$ cat src/rtl/pkt_meta_align_if.sv
// rtl/pkt_meta_align_if.sv - AXI-stream style bundle shared by ingress and egress ports
// The master drives the payload and tvalid/tlast, the slave drives tready.
interface pkt_meta_align_if #(
   parameter int TDATA_NUM_BYTES = 64
) ();
   logic [TDATA_NUM_BYTES*8-1:0] tdata;
   logic [TDATA_NUM_BYTES-1:0]   tkeep;
   logic                         tvalid;
   logic                         tlast;
   logic                         tready;

   modport master (output tdata, output tkeep, output tvalid, output tlast, input tready);
   modport slave  (input tdata, input tkeep, input tvalid, input tlast, output tready);
endinterface

$ cat src/rtl/pkt_meta_align.sv
// rtl/pkt_meta_align.sv - pairs queued per-packet metadata with a registered AXI-stream packet
// Statistics counters exist only when PKT_META_ALIGN_STATS_EN is defined.
module pkt_meta_align #(
   parameter int TDATA_NUM_BYTES      = 64,
   parameter int USER_META_DATA_WIDTH = 9,
   parameter int META_FIFO_DEPTH      = 4
) (
   input  logic                            s_axis_aclk,
   input  logic                            s_axis_aresetn,
   pkt_meta_align_if.slave                 s_axis,
   pkt_meta_align_if.master                m_axis,
   input  logic [USER_META_DATA_WIDTH-1:0] user_metadata_in,
   input  logic                            user_metadata_in_valid,
   output logic [USER_META_DATA_WIDTH-1:0] user_metadata_out,
   output logic                            user_metadata_out_valid,
   output logic                            meta_overflow,
   output logic [31:0]                     pkt_count,
   output logic [15:0]                     meta_drop_count
);
   localparam int AW = $clog2(META_FIFO_DEPTH);
   localparam int DW = TDATA_NUM_BYTES * 8;

   typedef enum logic {IDLE, PKT} state_t;
   state_t state, state_nxt;

   logic [USER_META_DATA_WIDTH-1:0] meta_mem [META_FIFO_DEPTH];
   logic [AW:0]                     wr_ptr, rd_ptr;
   logic                            fifo_empty, fifo_full;
   logic                            egress_free, ready, accept, pop, push, drop;
   logic [DW-1:0]                   tdata_q;
   logic [TDATA_NUM_BYTES-1:0]      tkeep_q;
   logic                            tvalid_q, tlast_q;

   assign fifo_empty  = (wr_ptr == rd_ptr);
   assign fifo_full   = (wr_ptr[AW] != rd_ptr[AW]) && (wr_ptr[AW-1:0] == rd_ptr[AW-1:0]);
   assign egress_free = !tvalid_q || m_axis.tready;
   assign accept      = s_axis.tvalid && ready;
   assign pop         = accept && s_axis.tlast;
   // A pop in the same cycle frees the slot, so a push while full is still taken.
   assign push        = user_metadata_in_valid && (!fifo_full || pop);
   assign drop        = user_metadata_in_valid && fifo_full && !pop;

   always_ff @(posedge s_axis_aclk or negedge s_axis_aresetn) begin
      if (!s_axis_aresetn) state <= IDLE;
      else                 state <= state_nxt;
   end

   always_comb begin
      state_nxt = state;
      if (accept) state_nxt = s_axis.tlast ? IDLE : PKT;
   end

   always_comb begin
      ready = egress_free && ((state == PKT) || !fifo_empty);
   end

   always_ff @(posedge s_axis_aclk or negedge s_axis_aresetn) begin
      if (!s_axis_aresetn) begin
         wr_ptr <= '0;
         rd_ptr <= '0;
      end else begin
         if (push) wr_ptr <= wr_ptr + (AW+1)'(1);
         if (pop)  rd_ptr <= rd_ptr + (AW+1)'(1);
      end
   end

   always_ff @(posedge s_axis_aclk) begin
      if (push) meta_mem[wr_ptr[AW-1:0]] <= user_metadata_in;
   end

   always_ff @(posedge s_axis_aclk or negedge s_axis_aresetn) begin
      if (!s_axis_aresetn) begin
         tvalid_q <= 1'b0;
         tlast_q  <= 1'b0;
         tdata_q  <= '0;
         tkeep_q  <= '0;
      end else if (egress_free) begin
         tvalid_q <= accept;
         if (accept) begin
            tdata_q <= s_axis.tdata;
            tkeep_q <= s_axis.tkeep;
            tlast_q <= s_axis.tlast;
         end
      end
   end

   // Head is read before any same-cycle overwrite of its slot lands.
   always_ff @(posedge s_axis_aclk or negedge s_axis_aresetn) begin
      if (!s_axis_aresetn) begin
         user_metadata_out <= '0;
         meta_overflow     <= 1'b0;
      end else begin
         if (pop)  user_metadata_out <= meta_mem[rd_ptr[AW-1:0]];
         if (drop) meta_overflow     <= 1'b1;
      end
   end

   assign user_metadata_out_valid = tvalid_q && m_axis.tready && tlast_q;
   assign s_axis.tready = ready;
   assign m_axis.tdata  = tdata_q;
   assign m_axis.tkeep  = tkeep_q;
   assign m_axis.tvalid = tvalid_q;
   assign m_axis.tlast  = tlast_q;

`ifdef PKT_META_ALIGN_STATS_EN
   always_ff @(posedge s_axis_aclk or negedge s_axis_aresetn) begin
      if (!s_axis_aresetn) begin
         pkt_count       <= '0;
         meta_drop_count <= '0;
      end else begin
         if (user_metadata_out_valid) pkt_count <= pkt_count + 32'd1;
         if (drop && (meta_drop_count != 16'hFFFF)) meta_drop_count <= meta_drop_count + 16'd1;
      end
   end
`else
   assign pkt_count       = 32'd0;
   assign meta_drop_count = 16'd0;
`endif
endmodule
$ cat src/flat_wrapper.sv
// flat-port wrapper written by rule: the top's interface ports become plain ports
module pkt_meta_align_flat 
#(
   parameter int TDATA_NUM_BYTES      = 64,
   parameter int USER_META_DATA_WIDTH = 9,
   parameter int META_FIFO_DEPTH      = 4
)
  (s_axis_aclk, s_axis_aresetn, user_metadata_in, user_metadata_in_valid, user_metadata_out, user_metadata_out_valid, meta_overflow, pkt_count, meta_drop_count, s_axis_tdata, s_axis_tkeep, s_axis_tvalid, s_axis_tlast, s_axis_tready, m_axis_tdata, m_axis_tkeep, m_axis_tvalid, m_axis_tlast, m_axis_tready);
  pkt_meta_align_if #(.TDATA_NUM_BYTES(TDATA_NUM_BYTES)) s_axis_i ();
  pkt_meta_align_if #(.TDATA_NUM_BYTES(TDATA_NUM_BYTES)) m_axis_i ();
  input  logic s_axis_aclk;
  input  logic s_axis_aresetn;
  input  logic [USER_META_DATA_WIDTH-1:0] user_metadata_in;
  input  logic user_metadata_in_valid;
  output logic [USER_META_DATA_WIDTH-1:0] user_metadata_out;
  output logic user_metadata_out_valid;
  output logic meta_overflow;
  output logic [31:0] pkt_count;
  output logic [15:0] meta_drop_count;
  input wire logic [$bits(s_axis_i.tdata)-1:0] s_axis_tdata;
  input wire logic [$bits(s_axis_i.tkeep)-1:0] s_axis_tkeep;
  input wire logic [$bits(s_axis_i.tvalid)-1:0] s_axis_tvalid;
  input wire logic [$bits(s_axis_i.tlast)-1:0] s_axis_tlast;
  output wire logic [$bits(s_axis_i.tready)-1:0] s_axis_tready;
  output wire logic [$bits(m_axis_i.tdata)-1:0] m_axis_tdata;
  output wire logic [$bits(m_axis_i.tkeep)-1:0] m_axis_tkeep;
  output wire logic [$bits(m_axis_i.tvalid)-1:0] m_axis_tvalid;
  output wire logic [$bits(m_axis_i.tlast)-1:0] m_axis_tlast;
  input wire logic [$bits(m_axis_i.tready)-1:0] m_axis_tready;
  assign s_axis_i.tdata = s_axis_tdata;
  assign s_axis_i.tkeep = s_axis_tkeep;
  assign s_axis_i.tvalid = s_axis_tvalid;
  assign s_axis_i.tlast = s_axis_tlast;
  assign s_axis_tready = s_axis_i.tready;
  assign m_axis_tdata = m_axis_i.tdata;
  assign m_axis_tkeep = m_axis_i.tkeep;
  assign m_axis_tvalid = m_axis_i.tvalid;
  assign m_axis_tlast = m_axis_i.tlast;
  assign m_axis_i.tready = m_axis_tready;
  pkt_meta_align #(.TDATA_NUM_BYTES(TDATA_NUM_BYTES), .USER_META_DATA_WIDTH(USER_META_DATA_WIDTH), .META_FIFO_DEPTH(META_FIFO_DEPTH)) u_core (.s_axis_aclk(s_axis_aclk), .s_axis_aresetn(s_axis_aresetn), .s_axis(s_axis_i), .m_axis(m_axis_i), .user_metadata_in(user_metadata_in), .user_metadata_in_valid(user_metadata_in_valid), .user_metadata_out(user_metadata_out), .user_metadata_out_valid(user_metadata_out_valid), .meta_overflow(meta_overflow), .pkt_count(pkt_count), .meta_drop_count(meta_drop_count));
endmodule
$ cat config.mk
export PLATFORM = ihp-sg13g2
export DESIGN_NAME = pkt_meta_align_flat
export DESIGN_NICKNAME = d
export VERILOG_FILES = /design/src/rtl/pkt_meta_align_if.sv /design/src/rtl/pkt_meta_align.sv /design/src/flat_wrapper.sv
export SDC_FILE = /design/constraint.sdc
export NUM_CORES = 1
export LEC_CHECK = 0
export BUFFER_PORTS_ARGS = -buffer_cell sg13g2_buf_4
export CAP_MARGIN = 10
export CORE_AREA = 17 17 399 402
export DETAILED_ROUTE_END_ITERATION = 10
export DIE_AREA = 0 0 416 419
export SYNTH_ARGS = -nofsm -noshare
export SYNTH_HDL_FRONTEND = slang
export SYNTH_SLANG_ARGS = --single-unit
$ cat constraint.sdc
create_clock -name s_axis_aclk -period 2.72 [get_ports s_axis_aclk]
set_clock_uncertainty 0.2 [all_clocks]
set_input_delay 0.272 -clock s_axis_aclk [delete_from_list [all_inputs] [get_ports s_axis_aclk]]
set_output_delay 0.272 -clock s_axis_aclk [all_outputs]
set_load 0.05 [all_outputs]
==> flow_summary.ini, run 1 <==
[yosys]
ys_ff_latch = 631
synth-compound-area-share = 0.00223
syn_area_um2 = 46300
syn_area_per_cell_um2 = 32.3
synthMuxAreaShare = 0.251
synth-simple-area-share = 0.00490
synth_cell_types = 29
synth_comb_area_leader = multiplexers
synth_xor_area_frac = 0.00282
syn_inst = 1434
ys_warn_count = 1
yosysSeqAreaShare = 0.667

[clock_tree]
h-tree-depth = 4
cts_tree = built
cts_root_buf = buf_16
clk_path_buf_depth = 3
clk_pin_slew_ns = 0.02
cts_setup_buffers = 0
clk_latency_ns = 0.33
cts_buffers = 96
cts.sinks = 631

[route]
drtIter0Drc = 1005
route.vias.total = 19600
vias_per_cell = 5.65
wire_per_inst_um = 45.4
drc = 0
dr.pass1.iters = 4
wirelength_mm = 158
postRouteAntennaNets = 0

[timing]
maxClockFrequency_mhz = 463
drv_fanout = 1
worstMarginPinSlew_ns = 0.490
slew_headroom = 0.805
drv_slew = 0
period_minus_slack_ns = 2.16
fin_crit_sh = 0.794
hold_viol = 0
fin_setup_tns_ns = 0
finalSetupViolCount = 0
rsz0062_at_grt = no
hold_ws_ns = 0.0863
timing.final.ws_setup_ns = 0.561

[critical_path]
path_max_fanout = 8
rr_endpoint = u_core.m_axis.tdata[199]$_DFFE_PN0P_
ff2ff_path_depth = 8
path_cells = xor2_1, or4_1, and2_2, buf_8, buf_2, buf_1, buf_1, mux2_1
crit_type = flip-flop to flip-flop
max_stage_delay_ns = 0.27
cp.arrival_ns = 2.17
critPathSlowestCell = and2_2
worstReg2RegStart = u_core.wr_ptr[0]$_DFFE_PN0P_
r2r_slack_ns = 0.56
cp.required_ns = 2.73
end_kind = flip-flop
startpoint_type = flip-flop
crit_top_cell = buf_1

[global_route]
grt_max_degree = 17
grt_pass1_wl_mm = 215
antenna_found_initial = 7
grt_pass1_vias = 21900
gr-total-overflow = 0
grt.total_usage = 0.113

[placement]
io_buffer_count = 1180
dp_cells = 2786
hpwl_mm = 125
dp_slack_ns = 0.576
globalplace.congestion = 0.649

[run_status]
status = finished with violations
violations = max-fanout violations

[hold_path]
holdPathEnd = u_core.wr_ptr[2]$_DFFE_PN0P_
hold_depth = 1
hold_path_class = flip-flop to flip-flop
hold_start = u_core.wr_ptr[2]$_DFFE_PN0P_

[floorplan]
ios = 1229
core_area_um2 = 146000
nWellTaps = 0
initial_core_util = 0.318
die_h_um = 419
dieArea_um2 = 174000
dieWidth_um = 416
rows = 101

[power]
p_per_area_nw_per_um2 = 538
p_leak_nw = 5270
vdd_drop_max_mv = 10.0

[cells_and_area]
syn_to_final_growth_pct = 65.0
instances_no_fill = 3476
final_nets = 4063
drive_above_1_share = 0.375

[job]
cap_violations = 0
critical path, delay by kind of cell (launching register included):
kind                      cells  cell delay, ns
xor gates and xnor gates      1            0.19
buffers and inverters         4            0.75
DFF                           1            0.25
muxes                         1            0.22
and+or+nand+nor               2            0.43
power breakdown:
group / total [mW] / internal (mW) / switching [mW]
combinational: 14.6 / 6.23 / 8.34
sequential: 18.5 / 17.0 / 1.47
clock: 8.01 / 5.18 / 2.83
routing by layer:
| layer | part of all wire | vias up | track usage | wire [µm] |
|---|---|---|---|---|
| Metal5 | 0.00020 | - | 0 | 32 |
| Metal4 | 0.020 | 4 | 0.00210 | 3130 |
| Metal3 | 0.43 | 349 | 0.176 | 68000 |
| Metal2 | 0.55 | 9699 | 0.284 | 86700 |
| Metal1 | - | 9574 | - | - |
cells in the final DEF, fill, tap and decap left out:
master / netlist / final
a21o_1: 2 / 2
a21oi_1: 7 / 7
a221oi_1: 1 / 1
and2_1: 2 / 2
and2_2: 1 / 1
and3_1: 2 / 2
antennanp: 0 / 4
buf_1: 50 / 192
buf_16: 61 / 98
buf_2: 7 / 18
buf_4: 6 / 1182
buf_8: 1 / 2
dfrbpq_1: 631 / 631
dlygate4sd3_1: 0 / 588
inv_1: 3 / 4
mux2_1: 621 / 621
mux4_1: 9 / 9
nand2_1: 4 / 4
nand2b_1: 3 / 3
nand3_1: 3 / 3
nand3b_1: 1 / 1
nor2_1: 2 / 2
nor2b_1: 2 / 2
nor3_1: 1 / 1
nor4_1: 1 / 1
or2_1: 1 / 1
or4_1: 1 / 1
tiehi: 1 / 36
tielo: 1 / 48
xnor2_1: 1 / 1
xor2_1: 8 / 8
Yosys cell counts (all sizes together):
| cell | count | share of area |
|---|---|---|
| dfrbpq | 631 | 0.67 |
| inv | 3 | 0.00035 |
| nand3b | 1 | 0.00027 |
| or2 | 1 | 0.00020 |
| and2 | 3 | 0.00063 |
| tielo | 1 | 0.00016 |
| nor2 | 2 | 0.00031 |
| xnor2 | 1 | 0.00031 |
| xor2 | 8 | 0.0025 |
| a221oi | 1 | 0.00031 |
| nand2 | 4 | 0.00063 |
| or4 | 1 | 0.00031 |
| nor4 | 1 | 0.00024 |
| tiehi | 1 | 0.00016 |
| nand3 | 3 | 0.00059 |
| nor2b | 2 | 0.00039 |
| mux4 | 9 | 0.0074 |
| a21o | 2 | 0.00055 |
| a21oi | 7 | 0.0014 |
| nor3 | 1 | 0.00020 |
| and3 | 2 | 0.00055 |
| nand2b | 3 | 0.00059 |
| buf | 125 | 0.071 |
| mux2 | 621 | 0.24 |
worst max path at each step:
| stage | depth (start not counted) | to | slack (ns) | from |
|---|---|---|---|---|
| floorplan | 8 | u_core.m_axis.tdata[0]$_DFFE_PN0P_ | 1.32 | u_core.rd_ptr[2]$_DFFE_PN0P_ |
| global placement | 9 | u_core.m_axis.tdata[202]$_DFFE_PN0P_ | 0.61 | m_axis_tready |
| detailed placement | 8 | u_core.m_axis.tdata[195]$_DFFE_PN0P_ | 0.58 | u_core.wr_ptr[0]$_DFFE_PN0P_ |
| CTS | 8 | u_core.m_axis.tdata[460]$_DFFE_PN0P_ | 0.59 | u_core.wr_ptr[0]$_DFFE_PN0P_ |
| global route | 8 | u_core.m_axis.tdata[420]$_DFFE_PN0P_ | 0.46 | u_core.wr_ptr[0]$_DFFE_PN0P_ |
| finish | 8 | u_core.m_axis.tdata[199]$_DFFE_PN0P_ | 0.56 | u_core.wr_ptr[0]$_DFFE_PN0P_ |
cells by family after synthesis:
| kind of cell | Yosys count |
|---|---|
| buf+inv | 128 |
| compound gates | 10 |
| simple gates | 24 |
| mux | 630 |
| flops | 631 |
| xor+xnor | 9 |
| other cells | 2 |
flip-flops by register name (all words and copies together) (netlist names):
signal and flops:
u_core.m_axis.tdata 512, u_core.m_axis.tkeep 64, u_core.meta_mem 36, u_core.user_metadata_out 9, u_core.rd_ptr 3, u_core.wr_ptr 3
u_core.m_axis.tlast 1, u_core.m_axis.tvalid 1, u_core.meta_overflow 1, u_core.state 1
per-stage QoR:
stage          instance area [µm²]  power (mW)   util
3_3_place_gp                 62400        32.3  0.428
2_1_floorplan                46900        27.0      -
3_5_place_dp                 62400        32.4  0.428
5_1_grt                      76400        42.3  0.525
4_1_cts                      76300        41.0  0.523
6_report                     76400        41.1  0.525
timing repair:
action / 4_1_cts / 5_1_grt
gates resized for setup: 0 / 0
endpoints found under the hold margin: 617 / 15
hold buffers: 578 / 10
area by class of cell:
type | instances | area [µm²]
Fill cell | 7112 | 69200
Sequential cell | 631 | 30900
Timing Repair Buffer | 1983 | 28400
Multi-Input combinational cell | 673 | 12100
Clock buffer | 97 | 4400
Tie cell | 84 | 610
Antenna cell | 4 | 21.8
Inverter | 3 | 16.3
Clock inverter | 1 | 5.44
(Power assumes the default switching activity.)
==> inputs of run 2 (changes only) <==
==> constraint.sdc (replaced) <==
create_clock -name s_axis_aclk -period 1.85 [get_ports s_axis_aclk]
set_clock_uncertainty 0.2 [all_clocks]
set_input_delay 0.185 -clock s_axis_aclk [delete_from_list [all_inputs] [get_ports s_axis_aclk]]
set_output_delay 0.185 -clock s_axis_aclk [all_outputs]
set_load 0.05 [all_outputs]
==> run 2 against run 1 <==
  * The flow still finishes with violations (max-fanout violations)
  * Cell area increased by 1.1%
  * Hold slack better by 0.0029 ns
  * First-iteration DRC count rose by 14%
  * Routed wire length grew 1.6%
  * Setup slack worse by 0.49 ns
  * Global-route usage up 0.13 points
  * Combinational power grew 49%
  * Flip-flop and latch count did not move
  * Largest cell class unchanged
  * Largest power group unchanged
==> flow_summary.ini, run 2 (synthesis results as in run 1) <==
[power]
p_switching_mw = 18.7
p_per_area_nw_per_um2 = 787
vdd_drop_max_mv = 21.8
clockPowerShare = 0.193
switching_share = 0.308
power_frac_comb = 0.359
p_leak_nw = 5250
p_int_mw = 42.1
seqPwrFrac = 0.448

[global_route]
grt.total_usage = 0.115
antenna_found_initial = 6
grt_pass1_vias = 22000
grt_pass1_wl_mm = 218
gr-total-overflow = 0
grt_max_degree = 17

[timing]
hold_viol = 0
slew_headroom = 0.858
drv_fanout = 1
fin_crit_sh = 0.960
timing.final.ws_setup_ns = 0.0747
maxClockFrequency_mhz = 563
worstMarginPinSlew_ns = 0.356
finalSetupViolCount = 0
period_minus_slack_ns = 1.78
drv_slew = 0

[critical_path]
path_max_fanout = 8
worstReg2RegStart = u_core.rd_ptr[0]$_DFFE_PN0P_
crit_end = u_core.m_axis.tdata[352]$_DFFE_PN0P_
cp.depth = 9
ff2ff_path_depth = 7
startpoint = m_axis_tready
critPathSlowestCell = dlygate4sd3_1
crit_top_cell = buf_1
startpoint_type = input port
cp.arrival_ns = 1.80
end_kind = flip-flop
path_cells = dlygate4sd3_1, buf_4, nand2b_1, and2_1, and2_2, buf_1, buf_1, buf_1, mux2_1
path_buf_inv = 5
rr_endpoint = u_core.m_axis.tdata[352]$_DFFE_PN0P_
crit_family = buffers and inverters
r2r_slack_ns = 0.11
crit_type = input port to flip-flop
max_stage_delay_ns = 0.36
cp.required_ns = 1.87

[cells_and_area]
mostFrequentLayoutCells = buf_4, dfrbpq_1, mux2_1, dlygate4sd3_1, buf_1
final_nets = 4111
instances_no_fill = 3521
layout_commonest_cell = buf_4
syn_to_final_growth_pct = 66.9
drive_above_1_share = 0.388
num-fill-cells = 6997
largest_register_ffs = 512
final_util = 0.531

[floorplan]
die_h_um = 419
dieWidth_um = 416
initial_core_util = 0.318
dieArea_um2 = 174000
nWellTaps = 0
core_area_um2 = 146000
rows = 101
ios = 1229

[clock_tree]
cts_tree = built
cts_root_buf = buf_16
cts_buffers = 96
clk_path_buf_depth = 3
clk_pin_slew_ns = 0.02
cts.sinks = 631
clk_latency_ns = 0.34
h-tree-depth = 4

[route]
drc = 0
postRouteAntennaNets = 0
drtIter0Drc = 1148
dr.pass1.iters = 5
route.vias.total = 20200
wire_per_inst_um = 45.6
vias_per_cell = 5.73
wirelength_mm = 160
metal4_length_mm = 3.84
wirelength_metal2_mm = 88.4
dr_wl_metal3_mm = 68.0

[placement]
dp_cells = 2819
hpwl_mm = 126
globalplace.congestion = 0.653
dp_slack_ns = -0.306
io_buffer_count = 1180

[run_status]
violations = max-fanout violations
status = finished with violations

[hold_path]
hold_path_class = flip-flop to flip-flop

[job]
cap_violations = 0
run 2: layout make-up:
class                   count  area [µm²]  share of cell area
diodes                      1        5.44           0.0000704
clock buffers              97        4400              0.0569
clock inverters             1        5.44           0.0000704
inverters                   3        16.3            0.000211
multi-input cells         673       12100               0.156
flip-flops and latches    631       30900               0.400
tie cells                  84         610             0.00789
repair buffers           2031       29300               0.379
run 2: worst register-to-register path, stage by stage (launching register included):
cell	delay (ns)
dfrbpq_1	0.19
xor2_1	0.14
or4_1	0.13
and2_2	0.15
buf_1	0.12
buf_1	0.22
buf_1	0.26
mux2_1	0.21
run 2: what timing repair did:
action                                  in CTS  in global routing
resized for setup                            6                  7
endpoints found under the hold margin      622                 32
pin swaps                                    0                  1
hold buffers                               585                 13
endpoints found under the setup margin      39                 42
setup buffers                                4                  1
run 2: worst min-delay path by stage:
stage | startpoint | endpoint | cells after the start
2_1_floorplan | u_core.wr_ptr[2]$_DFFE_PN0P_ | u_core.wr_ptr[2]$_DFFE_PN0P_ | 1
3_3_place_gp | u_core.wr_ptr[2]$_DFFE_PN0P_ | u_core.wr_ptr[2]$_DFFE_PN0P_ | 1
3_5_place_dp | u_core.meta_overflow$_DFFE_PN0P_ | u_core.meta_overflow$_DFFE_PN0P_ | 1
4_1_cts | s_axis_tkeep[37] | u_core.m_axis.tkeep[37]$_DFFE_PN0P_ | 2
5_1_grt | s_axis_tdata[97] | u_core.m_axis.tdata[97]$_DFFE_PN0P_ | 3
6_report | u_core.meta_overflow$_DFFE_PN0P_ | u_core.meta_overflow$_DFFE_PN0P_ | 1
run 2: stage by stage:
step | area [µm²] | setup TNS [ns] | hold WS [ns] | power (mW)
after CTS | 77000 | 0 | -0.182 | 60.6
after global routing | 77300 | -0.105 | -0.00871 | 62.6
after detailed placement | 63000 | -2.88 | 0.0887 | 47.9
after global placement | 62900 | 0 | 0.0812 | 47.7
final | 77300 | 0 | 0.0892 | 60.8
after floorplan | 46900 | 0 | 0.0637 | 39.7
run 2: power groups by stage:
stage | Combinational, mW | Sequential, mW | Clock [mW]
after floorplan | 5.72 | 34.0 | 0
after global placement | 20.6 | 27.1 | 0
after detailed placement | 20.7 | 27.2 | 0
final | 21.8 | 27.2 | 11.8
after CTS | 21.7 | 27.2 | 11.8
after global routing | 22.6 | 27.6 | 12.4
run 2: per-layer routing:
| layer | global-route usage | part of all wire |
|---|---|---|
| Metal5 | 0.000195 | 0.0010 |
| Metal4 | 0.00210 | 0.024 |
| Metal3 | 0.176 | 0.42 |
| Metal2 | 0.290 | 0.55 |
==> inputs of run 3 (changes only) <==
--- a/config.mk
+++ b/config.mk
@@ -7,9 +7,12 @@
 export LEC_CHECK = 0
 export BUFFER_PORTS_ARGS = -buffer_cell sg13g2_buf_4
 export CAP_MARGIN = 10
+export CELL_PAD_IN_SITES_DETAIL_PLACEMENT = 1
+export CELL_PAD_IN_SITES_GLOBAL_PLACEMENT = 1
 export CORE_AREA = 17 17 399 402
 export DETAILED_ROUTE_END_ITERATION = 10
 export DIE_AREA = 0 0 416 419
+export PLACE_DENSITY_LB_ADDON = 0.1
 export SYNTH_ARGS = -nofsm -noshare
 export SYNTH_HDL_FRONTEND = slang
 export SYNTH_SLANG_ARGS = --single-unit
==> run 3 against run 2 <==
  * The run still ends with max-fanout violations unresolved
  * Routed wire length increased by 3.7%
  * Global-route usage increased by 0.53 points
  * Setup slack improved by 0.035 ns
  * Sequential share of layout area increased by 0.10 points
  * Critical endpoint is now u_core.m_axis.tdata[253]$_DFFE_PN0P_
  * Largest cell class unchanged
==> flow_summary.ini, run 3 (synthesis results as in run 1) <==
[route]
wirelength_mm = 166
vias_per_cell = 5.62
drtIter0Drc = 1027
wire_per_inst_um = 47.5
dr.pass1.iters = 4
route.vias.total = 19700
drc = 0
postRouteAntennaNets = 0

[timing]
fin_crit_sh = 0.941
period_minus_slack_ns = 1.74
hold_viol = 0
maxClockFrequency_mhz = 575
drv_fanout = 1
slew_headroom = 0.821
finalSetupViolCount = 0
drv_slew = 0
worstMarginPinSlew_ns = 0.449

[global_route]
grt_pass1_wl_mm = 225
grt_pass1_vias = 22400
grt.total_usage = 0.120
antenna_found_initial = 4
grt_max_degree = 17
gr-total-overflow = 0

[critical_path]
crit_type = flip-flop to flip-flop
path_max_fanout = 8
end_kind = flip-flop
ff2ff_path_depth = 7
cp.arrival_ns = 1.76
startpoint_type = flip-flop
startpoint = u_core.rd_ptr[1]$_DFFE_PN0P_
rr_endpoint = u_core.m_axis.tdata[253]$_DFFE_PN0P_
r2r_slack_ns = 0.11
crit_end = u_core.m_axis.tdata[253]$_DFFE_PN0P_
cp.required_ns = 1.87
worstReg2RegStart = u_core.rd_ptr[1]$_DFFE_PN0P_

[clock_tree]
cts.sinks = 631
cts_tree = built
clk_path_buf_depth = 3
clk_pin_slew_ns = 0.03
cts_buffers = 96
clk_latency_ns = 0.34
h-tree-depth = 4
cts_setup_buffers = 0
cts_root_buf = buf_16

[placement]
hpwl_mm = 134
io_buffer_count = 1180
globalplace.congestion = 0.655

[power]
power_frac_comb = 0.360
clockPowerShare = 0.194
p_int_mw = 42.0
p_per_area_nw_per_um2 = 790
vdd_drop_max_mv = 18.1
power_mw = 60.9
p_leak_nw = 4890
switching_share = 0.309
seqPwrFrac = 0.446
p_switching_mw = 18.8

[cells_and_area]
syn_to_final_growth_pct = 66.5
diodes = 0
layout_commonest_cell = buf_4
final_util = 0.529
num-fill-cells = 8323
drive_above_1_share = 0.392
largest_register_ffs = 512
final_nets = 4096
multiInputGateArea_um2 = 12100
layout.area.seq_um2 = 30900
mostFrequentLayoutCells = buf_4, dfrbpq_1, mux2_1, dlygate4sd3_1, buf_1

[floorplan]
nWellTaps = 0
die_h_um = 419
rows = 101
dieArea_um2 = 174000
dieWidth_um = 416
initial_core_util = 0.318
core_area_um2 = 146000
ios = 1229

[run_status]
violations = max-fanout violations
status = finished with violations

[job]
cap_violations = 0

[hold_path]
hold_path_class = flip-flop to flip-flop
run 3: per-layer routing:
metal / global-route usage / wire length [µm] / vias up
Metal5: 0 / 56 / -
Metal4: 0.00198 / 2450 / 6
Metal3: 0.192 / 74000 / 228
Metal2: 0.294 / 90000 / 9831
Metal1: - / - / 9632
run 3: final cells by class:
class                           instances  share of cell area
Clock inverter                          1           0.0000706
Multi-Input combinational cell        673               0.157
Inverter                                3            0.000212
Tie cell                               84             0.00791
Timing Repair Buffer                 2016               0.377
Sequential cell                       631               0.401
Clock buffer                           97              0.0571
run 3: worst min path at each step:
stage                                             from  cells after the start  slack (ns)                                    to
after floorplan           u_core.wr_ptr[2]$_DFFE_PN0P_                      1        0.06          u_core.wr_ptr[2]$_DFFE_PN0P_
after global placement    u_core.wr_ptr[2]$_DFFE_PN0P_                      1        0.08          u_core.wr_ptr[2]$_DFFE_PN0P_
after detailed placement  u_core.wr_ptr[2]$_DFFE_PN0P_                      1        0.08          u_core.wr_ptr[2]$_DFFE_PN0P_
after CTS                            s_axis_tdata[496]                      2       -0.20  u_core.m_axis.tdata[496]$_DFFE_PN0P_
after global routing                     m_axis_tready                      5        0.04          u_core.rd_ptr[1]$_DFFE_PN0P_
final                     u_core.wr_ptr[2]$_DFFE_PN0P_                      1        0.08          u_core.wr_ptr[2]$_DFFE_PN0P_
run 3: metrics by stage:
stage                     cells  hold WS, ns  cell area (µm²)  setup TNS [ns]  setup WS (ns)
after floorplan            1516       0.0637            46900               0          0.447
after global placement     2815       0.0806            63000               0          0.123
after detailed placement   2817       0.0792            63000           -2.25         -0.113
after CTS                  3499       -0.199            77000               0         0.0135
after global routing       3505       0.0439            77100         -0.0145       -0.00608
final                      3505       0.0849            77100               0          0.110
run 3: power groups by stage:
| stage | Sequential (mW) | Clock (mW) | Combinational [mW] |
|---|---|---|---|
| after floorplan | 34.0 | 0 | 5.72 |
| after global placement | 27.1 | 0 | 20.9 |
| final | 27.2 | 11.8 | 21.9 |
| after detailed placement | 27.1 | 0 | 21.0 |
| after CTS | 27.1 | 11.9 | 21.9 |
| after global routing | 27.6 | 12.4 | 22.7 |
run 3: repair_timing:
| action | 4_1_cts | 5_1_grt |
|---|---|---|
| endpoints found under the setup margin | 32 | 84 |
| gates resized for setup | 3 | 5 |
| hold endpoints to repair | 623 | 9 |
| pin swaps | 0 | 1 |
| hold buffers | 584 | 6 |
run 3: critical path, cell delays in order (launching register included):
cell and delay, ns:
dfrbpq_2 0.22, xor2_1 0.16, or4_1 0.15, and2_2 0.15, buf_8 0.11, buf_4 0.14
buf_1 0.24, mux2_1 0.23
